[config.mk]
export PLATFORM = asap7
export DESIGN_NAME = pwm_hbridge
export DESIGN_NICKNAME = d
export VERILOG_FILES = /design/src/rtl/pwm_hbridge.sv
export SDC_FILE = /design/constraint.sdc
export NUM_CORES = 1
export LEC_CHECK = 0
export ABC_CLOCK_PERIOD_IN_PS = 330
export BUFFER_PORTS_ARGS = -buffer_cell BUFx2_ASAP7_75t_R
export CAP_MARGIN = 20
export CORE_MARGIN = 3
export CORE_UTILIZATION = 40
export CORNER = TC
export CTS_CLUSTER_DIAMETER = 20
export DETAILED_ROUTE_END_ITERATION = 10
export PLACE_DENSITY = 0.64
export SETUP_SLACK_MARGIN = 15.0
export SLEW_MARGIN = 0
export SYNTH_ARGS = -nofsm -noshare
export SYNTH_HDL_FRONTEND = slang
export SYNTH_SLANG_ARGS = --single-unit
[constraint.sdc]
# times in ps, capacitances in fF
create_clock -name clk_i -period 330 [get_ports clk_i]
set_input_delay 66 -clock clk_i [delete_from_list [all_inputs] [get_ports clk_i]]
set_output_delay 66 -clock clk_i [all_outputs]
set_load 5 [all_outputs]
[src/rtl/pwm_hbridge.sv]
// pwm_hbridge: H-bridge PWM generator with a double-buffered 8-bit duty register
// and programmable dead time between complementary gate drives.
// Ports:
//   clk_i, reset_i        - clock, synchronous active-high reset
//   pwmcntce_i            - period counter clock enable
//   motorenaint_i         - motor enable
//   invertpwm_i           - invert raw compare result (latched while disabled)
//   invphase_i            - direction / switching-leg select (latched while disabled)
//   dutyld_i, wrtdata_i   - duty register load strobe and data
//   hs_a_o, ls_a_o        - leg A high/low-side gate drives (registered)
//   hs_b_o, ls_b_o        - leg B high/low-side gate drives (registered)
//   pwmwrap_o             - one-clock pulse at the start of each PWM period (registered)
//   dutyrddata_o          - pending duty value
module pwm_hbridge #(
  parameter int unsigned DEADTIME = 4
) (
  input  logic       clk_i,
  input  logic       reset_i,
  input  logic       pwmcntce_i,
  input  logic       motorenaint_i,
  input  logic       invertpwm_i,
  input  logic       invphase_i,
  input  logic       dutyld_i,
  input  logic [7:0] wrtdata_i,
  output logic       hs_a_o,
  output logic       ls_a_o,
  output logic       hs_b_o,
  output logic       ls_b_o,
  output logic       pwmwrap_o,
  output logic [7:0] dutyrddata_o
);

  localparam int unsigned CNT_W = 8;
  localparam int unsigned DT_W  = 4;
  localparam logic [CNT_W-1:0] CNT_LAST = CNT_W'(254);
  localparam logic [DT_W-1:0]  DT_LOAD  = DT_W'(DEADTIME - 1);

  localparam logic [2:0] ST_OFF  = 3'd0;
  localparam logic [2:0] ST_ARM  = 3'd1;
  localparam logic [2:0] ST_HIGH = 3'd2;
  localparam logic [2:0] ST_LOW  = 3'd3;
  localparam logic [2:0] ST_DEAD = 3'd4;

  logic [CNT_W-1:0] cnt_q, cnt_d;
  logic [7:0]       duty_pend_q, duty_pend_d;
  logic [7:0]       duty_act_q, duty_act_d;
  logic             inv_l_q, inv_l_d;
  logic             iph_l_q, iph_l_d;
  logic [2:0]       state_q, state_d;
  logic [DT_W-1:0]  dcnt_q, dcnt_d;
  logic             tgt_hi_q, tgt_hi_d;
  logic             hs_a_q, hs_a_d, ls_a_q, ls_a_d;
  logic             hs_b_q, hs_b_d, ls_b_q, ls_b_d;
  logic             wrap_q;

  logic wrap_c;
  logic raw_c;
  logic sw_hs_c, sw_ls_c, st_ls_c;

  assign wrap_c = motorenaint_i & pwmcntce_i & (cnt_q == CNT_LAST);
  assign raw_c  = (cnt_q < duty_act_q) ^ inv_l_q;

  // Period counter, duty double buffer and config latches.
  always_comb begin
    cnt_d       = cnt_q;
    duty_pend_d = duty_pend_q;
    duty_act_d  = duty_act_q;
    inv_l_d     = inv_l_q;
    iph_l_d     = iph_l_q;
    if (!motorenaint_i) begin
      cnt_d      = '0;
      duty_act_d = duty_pend_q;
      inv_l_d    = invertpwm_i;
      iph_l_d    = invphase_i;
    end else if (pwmcntce_i) begin
      cnt_d = wrap_c ? '0 : cnt_q + CNT_W'(1);
    end
    // Copy happens from the old pending value, so a load on the wrap clock waits a period.
    if (wrap_c) duty_act_d = duty_pend_q;
    if (dutyld_i) duty_pend_d = wrtdata_i;
  end

  // Gate FSM for the switching leg.
  always_comb begin
    state_d  = state_q;
    dcnt_d   = dcnt_q;
    tgt_hi_d = tgt_hi_q;
    if (!motorenaint_i) begin
      state_d = ST_OFF;
    end else begin
      case (state_q)
        ST_OFF: begin
          state_d = ST_ARM;
          dcnt_d  = DT_LOAD;
        end
        ST_ARM: begin
          if (dcnt_q == '0) state_d = raw_c ? ST_HIGH : ST_LOW;
          else              dcnt_d  = dcnt_q - DT_W'(1);
        end
        ST_HIGH: begin
          if (!raw_c) begin
            state_d  = ST_DEAD;
            tgt_hi_d = 1'b0;
            dcnt_d   = DT_LOAD;
          end
        end
        ST_LOW: begin
          if (raw_c) begin
            state_d  = ST_DEAD;
            tgt_hi_d = 1'b1;
            dcnt_d   = DT_LOAD;
          end
        end
        ST_DEAD: begin
          // A raw change during dead time retargets and restarts, swallowing short pulses.
          if (raw_c != tgt_hi_q) begin
            tgt_hi_d = raw_c;
            dcnt_d   = DT_LOAD;
          end else if (dcnt_q == '0) begin
            state_d = tgt_hi_q ? ST_HIGH : ST_LOW;
          end else begin
            dcnt_d = dcnt_q - DT_W'(1);
          end
        end
        default: state_d = ST_OFF;
      endcase
    end
  end

  // Gate decode from the next state so outputs land one clock after their cause.
  always_comb begin
    sw_hs_c = (state_d == ST_HIGH);
    sw_ls_c = (state_d == ST_LOW);
    st_ls_c = (state_d == ST_HIGH) || (state_d == ST_LOW) || (state_d == ST_DEAD);
    hs_a_d  = ~iph_l_q & sw_hs_c;
    ls_a_d  = iph_l_q ? st_ls_c : sw_ls_c;
    hs_b_d  = iph_l_q & sw_hs_c;
    ls_b_d  = iph_l_q ? sw_ls_c : st_ls_c;
  end

  always_ff @(posedge clk_i) begin
    if (reset_i) begin
      cnt_q       <= '0;
      duty_pend_q <= '0;
      duty_act_q  <= '0;
      inv_l_q     <= 1'b0;
      iph_l_q     <= 1'b0;
      state_q     <= ST_OFF;
      dcnt_q      <= '0;
      tgt_hi_q    <= 1'b0;
      hs_a_q      <= 1'b0;
      ls_a_q      <= 1'b0;
      hs_b_q      <= 1'b0;
      ls_b_q      <= 1'b0;
      wrap_q      <= 1'b0;
    end else begin
      cnt_q       <= cnt_d;
      duty_pend_q <= duty_pend_d;
      duty_act_q  <= duty_act_d;
      inv_l_q     <= inv_l_d;
      iph_l_q     <= iph_l_d;
      state_q     <= state_d;
      dcnt_q      <= dcnt_d;
      tgt_hi_q    <= tgt_hi_d;
      hs_a_q      <= hs_a_d;
      ls_a_q      <= ls_a_d;
      hs_b_q      <= hs_b_d;
      ls_b_q      <= ls_b_d;
      wrap_q      <= wrap_c;
    end
  end

  assign hs_a_o       = hs_a_q;
  assign ls_a_o       = ls_a_q;
  assign hs_b_o       = hs_b_q;
  assign ls_b_o       = ls_b_q;
  assign pwmwrap_o    = wrap_q;
  assign dutyrddata_o = duty_pend_q;

endmodule

=== Word-level counts from Yosys, hierarchy flattened ===
Cells that the tools add are included.

* Flip-flop bits (word level): 39
* Input port bits: 15
* Output and inout port bits: 13
* Logic and storage cells: 68

* $add $sub $neg: 2
* $lt $le $gt $ge: 1
* Eq/ne operators: 13
* Mux-type cells: 23
* Bitwise logic cells: 7
* Reduce and logical (&&, ||, !) cells: 9

{| class="wikitable"
|+ Operator list
! cell !! count
|-
| $mux 8 || 3
|-
| $pmux 4 s5 || 1
|-
| $mux 3 || 6
|-
| $mux 4 || 4
|-
| $pmux 3 s5 || 1
|-
| $eq 3x2->1 const B || 4
|-
| $add 8x1->8 const B || 1
|-
| $eq 8x8->1 const B || 1
|-
| $lt 8x8->1 || 1
|-
| $mux 1 || 7
|-
| $eq 3x3->1 const B || 2
|-
| $ne 2x2->1 const B || 3
|-
| $reduce_and 5->1 || 1
|-
| $reduce_bool 5->1 || 1
|-
| $and 1x1->1 || 4
|-
| $logic_not 4->1 || 1
|-
| $reduce_and 4->1 || 1
|-
| $sub 4x1->4 const B || 1
|-
| $eq 3x1->1 const B || 1
|-
| $logic_not 3->1 || 1
|-
| $pmux 1 s3 || 1
|-
| $reduce_bool 3->1 || 1
|-
| $logic_or 1x1->1 || 2
|-
| $ne 2x1->1 const B || 1
|-
| 4 further kinds || 5
|}

=== Logic depth before layout (Yosys ltp) ===
Gate-level depths: netlist of the first run.

* Word-level depth: 10
* Mapped depth: 10
* Gate-level depth less buffers: 9

=== Worst setup path after synthesis of the first run ===
Ideal clock, no wire load.

* Kind: reg-to-reg
* From: register cnt_q[6]
* To: register dcnt_q[0]
* Library setup time: 17.6 ps
* Data arrival time: 349.2 ps
* Data required time: 312.4 ps
* Slack: -36.9 ps
* Stages on the path, launching flop included: 10
* Path buffers: 0
* Clock period less this slack: 366.9 ps
* Cell sequence: DFFHQNx1 -> XNOR2x1 -> OA211x2 -> OA211x2 -> AO21x2 -> XNOR2x2 -> AND3x1 -> OA31x2 -> OA21x2 -> OA21x2

* Word-level cells in the longest chain between the ends: 5
* Elaborated cells on any way between the ends: 8
* Those cells by class: order compare: 1; eq/ne: 3; mux: 2; bitwise: 1; reduce/logical: 1

{| class="wikitable"
|+ RTL lines
! element !! line !! source
|-
| from (decl) || 44 || <nowiki>logic [CNT_W-1:0] cnt_q, cnt_d;</nowiki>
|-
| from (signal assigned) || 157 || <nowiki>cnt_q <= cnt_d;</nowiki>
|-
| $lt 8x8->1 (*) || 61 || <nowiki>assign raw_c = (cnt_q < duty_act_q) ^ inv_l_q;</nowiki>
|-
| $xor 1x1->1 (*) || 61 ||
|-
| $ne 1x1->1 || 116 || <nowiki>if (raw_c != tgt_hi_q) begin</nowiki>
|-
| $mux 4 || 116 ||
|-
| $pmux 4 s5 || 91 || <nowiki>case (state_q)</nowiki>
|-
| to (signal assigned) || 163 || <nowiki>dcnt_q <= dcnt_d;</nowiki>
|-
| to (decl) || 50 || <nowiki>logic [DT_W-1:0] dcnt_q, dcnt_d;</nowiki>
|}

Every way passes the cells marked *; elsewhere a longest branch is shown, timed or not.
A chain may end at the register's enable or synchronous reset.

=== Worst setup path after layout of the first run ===
* From: register duty_act_q[6]
* To: register dcnt_q[0]

* Word-level cells in the longest chain between the ends: 5
* Elaborated cells on any way between the ends: 8
* Those cells by class: order compare: 1; eq/ne: 3; mux: 2; bitwise: 1; reduce/logical: 1

{| class="wikitable"
|+ RTL lines
! element !! line !! source
|-
| from (decl) || 46 || <nowiki>logic [7:0] duty_act_q, duty_act_d;</nowiki>
|-
| from (signal assigned) || 159 || <nowiki>duty_act_q <= duty_act_d;</nowiki>
|-
| $lt 8x8->1 (*) || 61 ||
|-
| $xor 1x1->1 (*) || 61 ||
|-
| $ne 1x1->1 || 116 ||
|-
| $mux 4 || 116 ||
|-
| $pmux 4 s5 || 91 ||
|}

Marks and branches as above.

==> run_results.csv, run 1 <==
group,metric,value,unit
yosys,syn_inst,236,
run,max-cap-violations,0,
timing,clock.fmax,2770,MHz
power,p_leak,32.6,nW
timing,maxSlewHeadroom,79.9,%
grt,grt_pass1_vias,2054,
detailed_routing,wl_per_cell,1.68,µm
timing,fin_tns_setup,-188,ps
detailed_routing,remaining_drc_errors,0,
floorplan,initial_utilization,42.4,%
detailed_routing,vias,2094,
yosys,synth_area_per_cell,0.124,µm²
clocking,insertion_delay,55,ps
clocking,cts_hold_buf,0,
floorplan,dieArea,212,µm²
detailed_routing,routed_wl,578,µm
timing,holdWs,25.6,ps
clocking,root_buffer,"BUFx2",
detailed_routing,dr.pass1.iters,2,
setup_path,cp.arrival,405,ps
setup_path,worst_setup_path_end_kind,"flop",
final_layout,ff_latch_area,11.4,µm²
clocking,clock-sinks,39,
timing,tightest_slew,64.3,ps
setup_path,crit_family,"compound AO/OA/AOI/OAI gates",
floorplan,io_pins,28,
power,ir_drop,2.51,mV
final_layout,diodes,0,
detailed_routing,drt_iter0_drc,85,
yosys,synthFlopType,"DFFHQNx1",
yosys,synth.distinct_cells,29,
timing,drv_slew,0,
timing,hold_viol,0,
setup_path,slowest_stage,"DFFHQNx1",
clocking,clk_path_buf_depth,2,
grt,grt_pass1_wl,939,µm
floorplan,fp.dieW,14.6,µm
yosys,seq_area_frac_synth,38.8,%
final_layout,drive_above_1_share,41.8,%
yosys,synth_fp_nets,251,
setup_path,critical_path_class,"reg -> reg",
clocking,h-tree-depth,2,
grt,grt_usage,3.41,%
clocking,cts_made_buffers,5,
setup_path,cp.required,374,ps
placed_design,port_buffers,27,
timing,fin_skew,5.04,ps
power,powerDensity,8770,nW/µm²
clocking,path_clk_slew,39,ps
final_layout,syn2layout_area_growth,21.1,%
yosys,yosysTopAreaCell,"DFFHQNx1",
clocking,cts_tree,"done",
floorplan,core_area,69.1,µm²
timing,rsz0062_at_grt,"true",
setup_path,cp_num_buf_inv,0,
yosys,synth_common_cells,"INVx1, DFFHQNx1, OA211x2",
min_path,hold_path.class,"in -> reg",
final_layout,nets,299,
outcome,failed_checks,"setup timing",
outcome,status,"complete, but fails checks",
final_layout,multi_input_area,15.3,µm²
timing,setup_violations,9,
final_layout,fillers,388,
yosys,yosysWarnings,1,
setup_path,start_kind,"flop",
timing,timing.final.ws_setup,-31.5,ps
setup_path,crit_chain,"XNOR2x1 -> OA211x2 -> OA211x2 -> AO21x2 -> XNOR2x2 -> AND3x1 -> OA31x2 -> OA21x2 -> OA21x2",
timing,period_needed,361,ps
setup_path,worst-path-max-fanout,7,
grt,globalRoute.totalOverflow,0,
placed_design,place.gp.congestion,0.553,
yosys,async_reset_ff_share,0,%
floorplan,die_h,14.6,µm
yosys,synth.top_cell.area_share,38.8,%
floorplan,fp-row-count,30,
detailed_routing,viasPerCell,6.07,
yosys,mappedNetlistArea,29.3,µm²
detailed_routing,antenna_left,0,
grt,grt_max_degree,24,
yosys,yosysMostFrequentCell,"INVx1",
yosys,ys_ff_latch,39,
timing,timing.final.crit_share,110,%
placed_design,dp_hpwl,453,µm
setup_path,cpPeakStageDelay,66,ps
yosys,yosys-top-cells-area,"DFFHQNx1, OA211x2, INVx1",
-- repair_timing --
action,CTS,global route
gates resized for setup,2,3
setup endpoints to repair,25,25
pin swaps,5,7
setup buffers,0,1
-- sequential cells by signal (all words and copies together) (netlist names) --
signal and count:
cnt_q 8, dcnt_q 4, duty_act_q 8, dutyrddata_o 8, hs_a_o 1, hs_b_o 1, inv_l_q 1, iph_l_q 1
ls_a_o 1, ls_b_o 1, pwmwrap_o 1, state_q 3, tgt_hi_q 1
-- path summary, 6_finish.rpt --
check | from | endpoint | slack (ps) | cells past startpoint
setup / recovery | duty_act_q[6]$_SDFFE_PP0P_ | dcnt_q[0]$_SDFFE_PP0P_ | -31 | 9
hold / removal | reset_i | tgt_hi_q$_SDFFE_PP0P_ | 26 | 2
setup reg to reg | duty_act_q[6]$_SDFFE_PP0P_ | dcnt_q[0]$_SDFFE_PP0P_ | -31 | 9
hold reg to reg | iph_l_q$_SDFFE_PP0N_ | hs_a_o$_SDFF_PP0_ | 64 | 1
-- layout by cell type, fill, tap and decap left out, types with 4 or more instances in the layout --
cell / instances
AND2x2: 13
AND3x1: 19
AND4x1: 4
AO21x1: 14
AO32x1: 4
BUFx2: 32
BUFx3: 23
DFFHQNx1: 39
INVx1: 41
NAND2x1: 20
NOR2x1: 4
OA211x2: 21
OA21x2: 7
OAI21x1: 4
OR2x2: 4
OR3x1: 4
XNOR2x2: 6
-- layout make-up --
type | count | area share [%]
Tap cell | 60 | 4.93
Timing Repair Buffer | 52 | 12.0
Clock inverter | 2 | 0.411
Clock buffer | 6 | 2.26
Multi-Input combinational cell | 144 | 43.1
Inverter | 42 | 5.22
Sequential cell | 39 | 32.1
-- power breakdown --
| group | leakage (nW) | internal [mW] | switching (mW) |
|---|---|---|---|
| Clock | 1.21 | 0.0479 | 0.0491 |
| Sequential | 8.71 | 0.145 | 0.00351 |
| Combinational | 22.7 | 0.0328 | 0.0324 |
| Total | 32.6 | 0.226 | 0.0850 |
-- cell families (layout without fill, tap and decap cells) --
family | after synthesis | in the layout | share of synthesized area, %
buf+inv | 53 | 102 | 9.26
simple gates | 72 | 72 | 21.9
compound gates | 62 | 62 | 24.4
flops | 39 | 39 | 38.8
xor+xnor | 10 | 10 | 5.62
-- per-stage QoR --
stage / setup slack, ps / std cells / util, % / area, µm² / total power, mW
2_1_floorplan: -36.2 / 236 / - / 29.3 / 0.204
3_3_place_gp: -23.9 / 336 / 49.5 / 34.2 / 0.220
3_5_place_dp: -28.1 / 336 / 49.5 / 34.2 / 0.220
4_1_cts: -30.3 / 344 / 51.0 / 35.3 / 0.313
5_1_grt: -41.6 / 345 / 51.3 / 35.5 / 0.320
6_report: -31.5 / 345 / 51.3 / 35.5 / 0.311
-- metal layers --
metal	track usage [%]	vias to the layer above	wire, µm
M2	6.77	1102	222
M7	0	-	0
M3	6.34	81	264
M5	1.40	0	27
M6	0	0	0
M1	-	889	-
M4	2.18	22	63
No activity file was read; power rests on OpenSTA's default activity.
==> inputs of run 2 (changes only) <==
==> constraint.sdc (replaced) <==
# times in ps, capacitances in fF
create_clock -name clk_i -period 330 [get_ports clk_i]
set_input_delay 33 -clock clk_i [delete_from_list [all_inputs] [get_ports clk_i]]
set_output_delay 33 -clock clk_i [all_outputs]
set_load 5 [all_outputs]
==> run_results.csv, run 2 (synthesis gave the netlist of run 1 again) <==
group,metric,value,unit
outcome,status,"complete, but fails checks",
outcome,failed_checks,"setup timing",
floorplan,die_h,14.6,µm
setup_path,cp.arrival,405,ps
power,powerDensity,8810,nW/µm²
floorplan,io_pins,28,
detailed_routing,routed_wl,576,µm
final_layout,multi_input_area,15.2,µm²
min_path,hold_path.class,"in -> reg",
detailed_routing,wl_per_cell,1.66,µm
clocking,cts_made_buffers,5,
timing,maxSlewHeadroom,79.9,%
final_layout,final_cell_count_no_fill,348,
power,p_leak,32.3,nW
setup_path,worst_setup_path_end_kind,"flop",
clocking,root_buffer,"BUFx2",
power,ir_drop,2.67,mV
final_layout,final_common_cell,"INVx1",
floorplan,fp-row-count,30,
grt,grt_pass1_wl,926,µm
clocking,clk_path_buf_depth,2,
timing,fin_tns_setup,-180,ps
timing,setup_violations,9,
grt,grt_usage,3.38,%
final_layout,diodes,0,
clocking,path_clk_slew,39,ps
timing,tightest_slew,64.4,ps
grt,grt_pass1_vias,1998,
timing,rsz0062_at_grt,"true",
floorplan,core_area,69.1,µm²
final_layout,nets,302,
placed_design,place.gp.congestion,0.550,
final_layout,syn2layout_area_growth,21.2,%
timing,drv_slew,0,
setup_path,start_kind,"flop",
floorplan,fp.dieW,14.6,µm
setup_path,worst-path-max-fanout,7,
timing,timing.final.ws_setup,-30.8,ps
detailed_routing,m4WireLength,62,µm
min_path,hp-start,"invphase_i",
setup_path,worstReg2RegStart,"cnt_q[6]$_SDFFE_PP0P_",
run,max-cap-violations,0,
placed_design,dp.cells,335,
detailed_routing,vias,2126,
grt,grt_max_degree,24,
final_layout,ff_latch_area,11.4,µm²
clocking,cts_resized,0,
setup_path,critical_path_class,"reg -> reg",
placed_design,dp_hpwl,448,µm
placed_design,port_buffers,27,
timing,hold_viol,0,
setup_path,startpoint,"cnt_q[6]$_SDFFE_PP0P_",
detailed_routing,drt_iter0_drc,46,
detailed_routing,viasPerCell,6.11,
timing,period_needed,361,ps
detailed_routing,dr.pass1.iters,3,
timing,timing.final.crit_share,109,%
clocking,cts_tree,"done",
clocking,h-tree-depth,2,
detailed_routing,wl_m2,223,µm
grt,globalRoute.totalOverflow,0,
final_layout,fillers,376,
final_layout,final_cell_mix,"INVx1, DFFHQNx1, BUFx2",
final_layout,drive_above_1_share,42.0,%
clocking,clock-sinks,39,
detailed_routing,antenna_left,0,
timing,clock.fmax,2770,MHz
floorplan,dieArea,212,µm²
timing,fin_skew,4.81,ps
detailed_routing,wl_m3,264,µm
clocking,insertion_delay,55,ps
floorplan,initial_utilization,42.4,%
detailed_routing,remaining_drc_errors,0,
setup_path,cp.required,375,ps
[run 2: layer usage]
metal | up-vias | part of all wire, % | track usage, %
M7 | - | 0 | 0
M6 | 0 | 0 | 0
M5 | 0 | 4.5 | 1.34
M4 | 23 | 11 | 2.25
M3 | 79 | 46 | 6.24
M2 | 1129 | 39 | 6.72
M1 | 895 | - | -
[run 2: per-stage QoR]
| stage | worst slack, ps | hold slack, ps | cell area (µm²) | utilization (%) | power [mW] |
|---|---|---|---|---|---|
| 6_report | -30.8 | 3.12 | 35.5 | 51.4 | 0.313 |
| 2_1_floorplan | -36.2 | 28.7 | 29.3 | - | 0.204 |
| 3_3_place_gp | -23.8 | 57.7 | 34.1 | 49.4 | 0.220 |
| 3_5_place_dp | -26.3 | 56.6 | 34.1 | 49.4 | 0.220 |
| 5_1_grt | -39.3 | 0.149 | 35.5 | 51.4 | 0.322 |
| 4_1_cts | -30.3 | 1.87 | 35.3 | 51.0 | 0.314 |
[run 2: area by class of cell]
type / instances / area share [%]
timing repair buffer: 55 / 12.4
sequential: 39 / 32.0
clock buffer: 6 / 2.26
tap: 60 / 4.93
clock inverter: 2 / 0.411
inverter: 42 / 5.17
multi-input combinational: 144 / 42.8
[run 2: worst paths after layout]
path                            endpoint  slack [ps]  cells after the start
setup / recovery  dcnt_q[0]$_SDFFE_PP0P_         -31                      9
hold / removal      iph_l_q$_SDFFE_PP0N_           3                      2
setup reg to reg  dcnt_q[0]$_SDFFE_PP0P_         -31                      9
hold reg to reg        hs_a_o$_SDFF_PP0_          65                      1
[run 2: worst max-delay path, cell delays in order, from the launching register on]
cell and delay (ps):
DFFHQNx1 66, XNOR2x1 25, OA211x2 38, OA211x2 38
AO21x2 30, XOR2x2 41, AND2x2 23, OA31x2 40
OA21x2 27, OA21x2 20
[run 2: timing repair]
item                                    CTS  global route
endpoints found under the setup margin   20            26
cloned                                    0             0
hold buffers                              1             1
hold endpoints to repair                  2             1
pin swaps                                 2             9
setup buffers                             1             2
[run 2: power by group]
group	leakage [nW]	total, mW	switching (mW)	internal [mW]
combinational	22.4	0.0656	0.0324	0.0332
clock	1.21	0.0985	0.0506	0.0479
sequential	8.71	0.149	0.00349	0.145
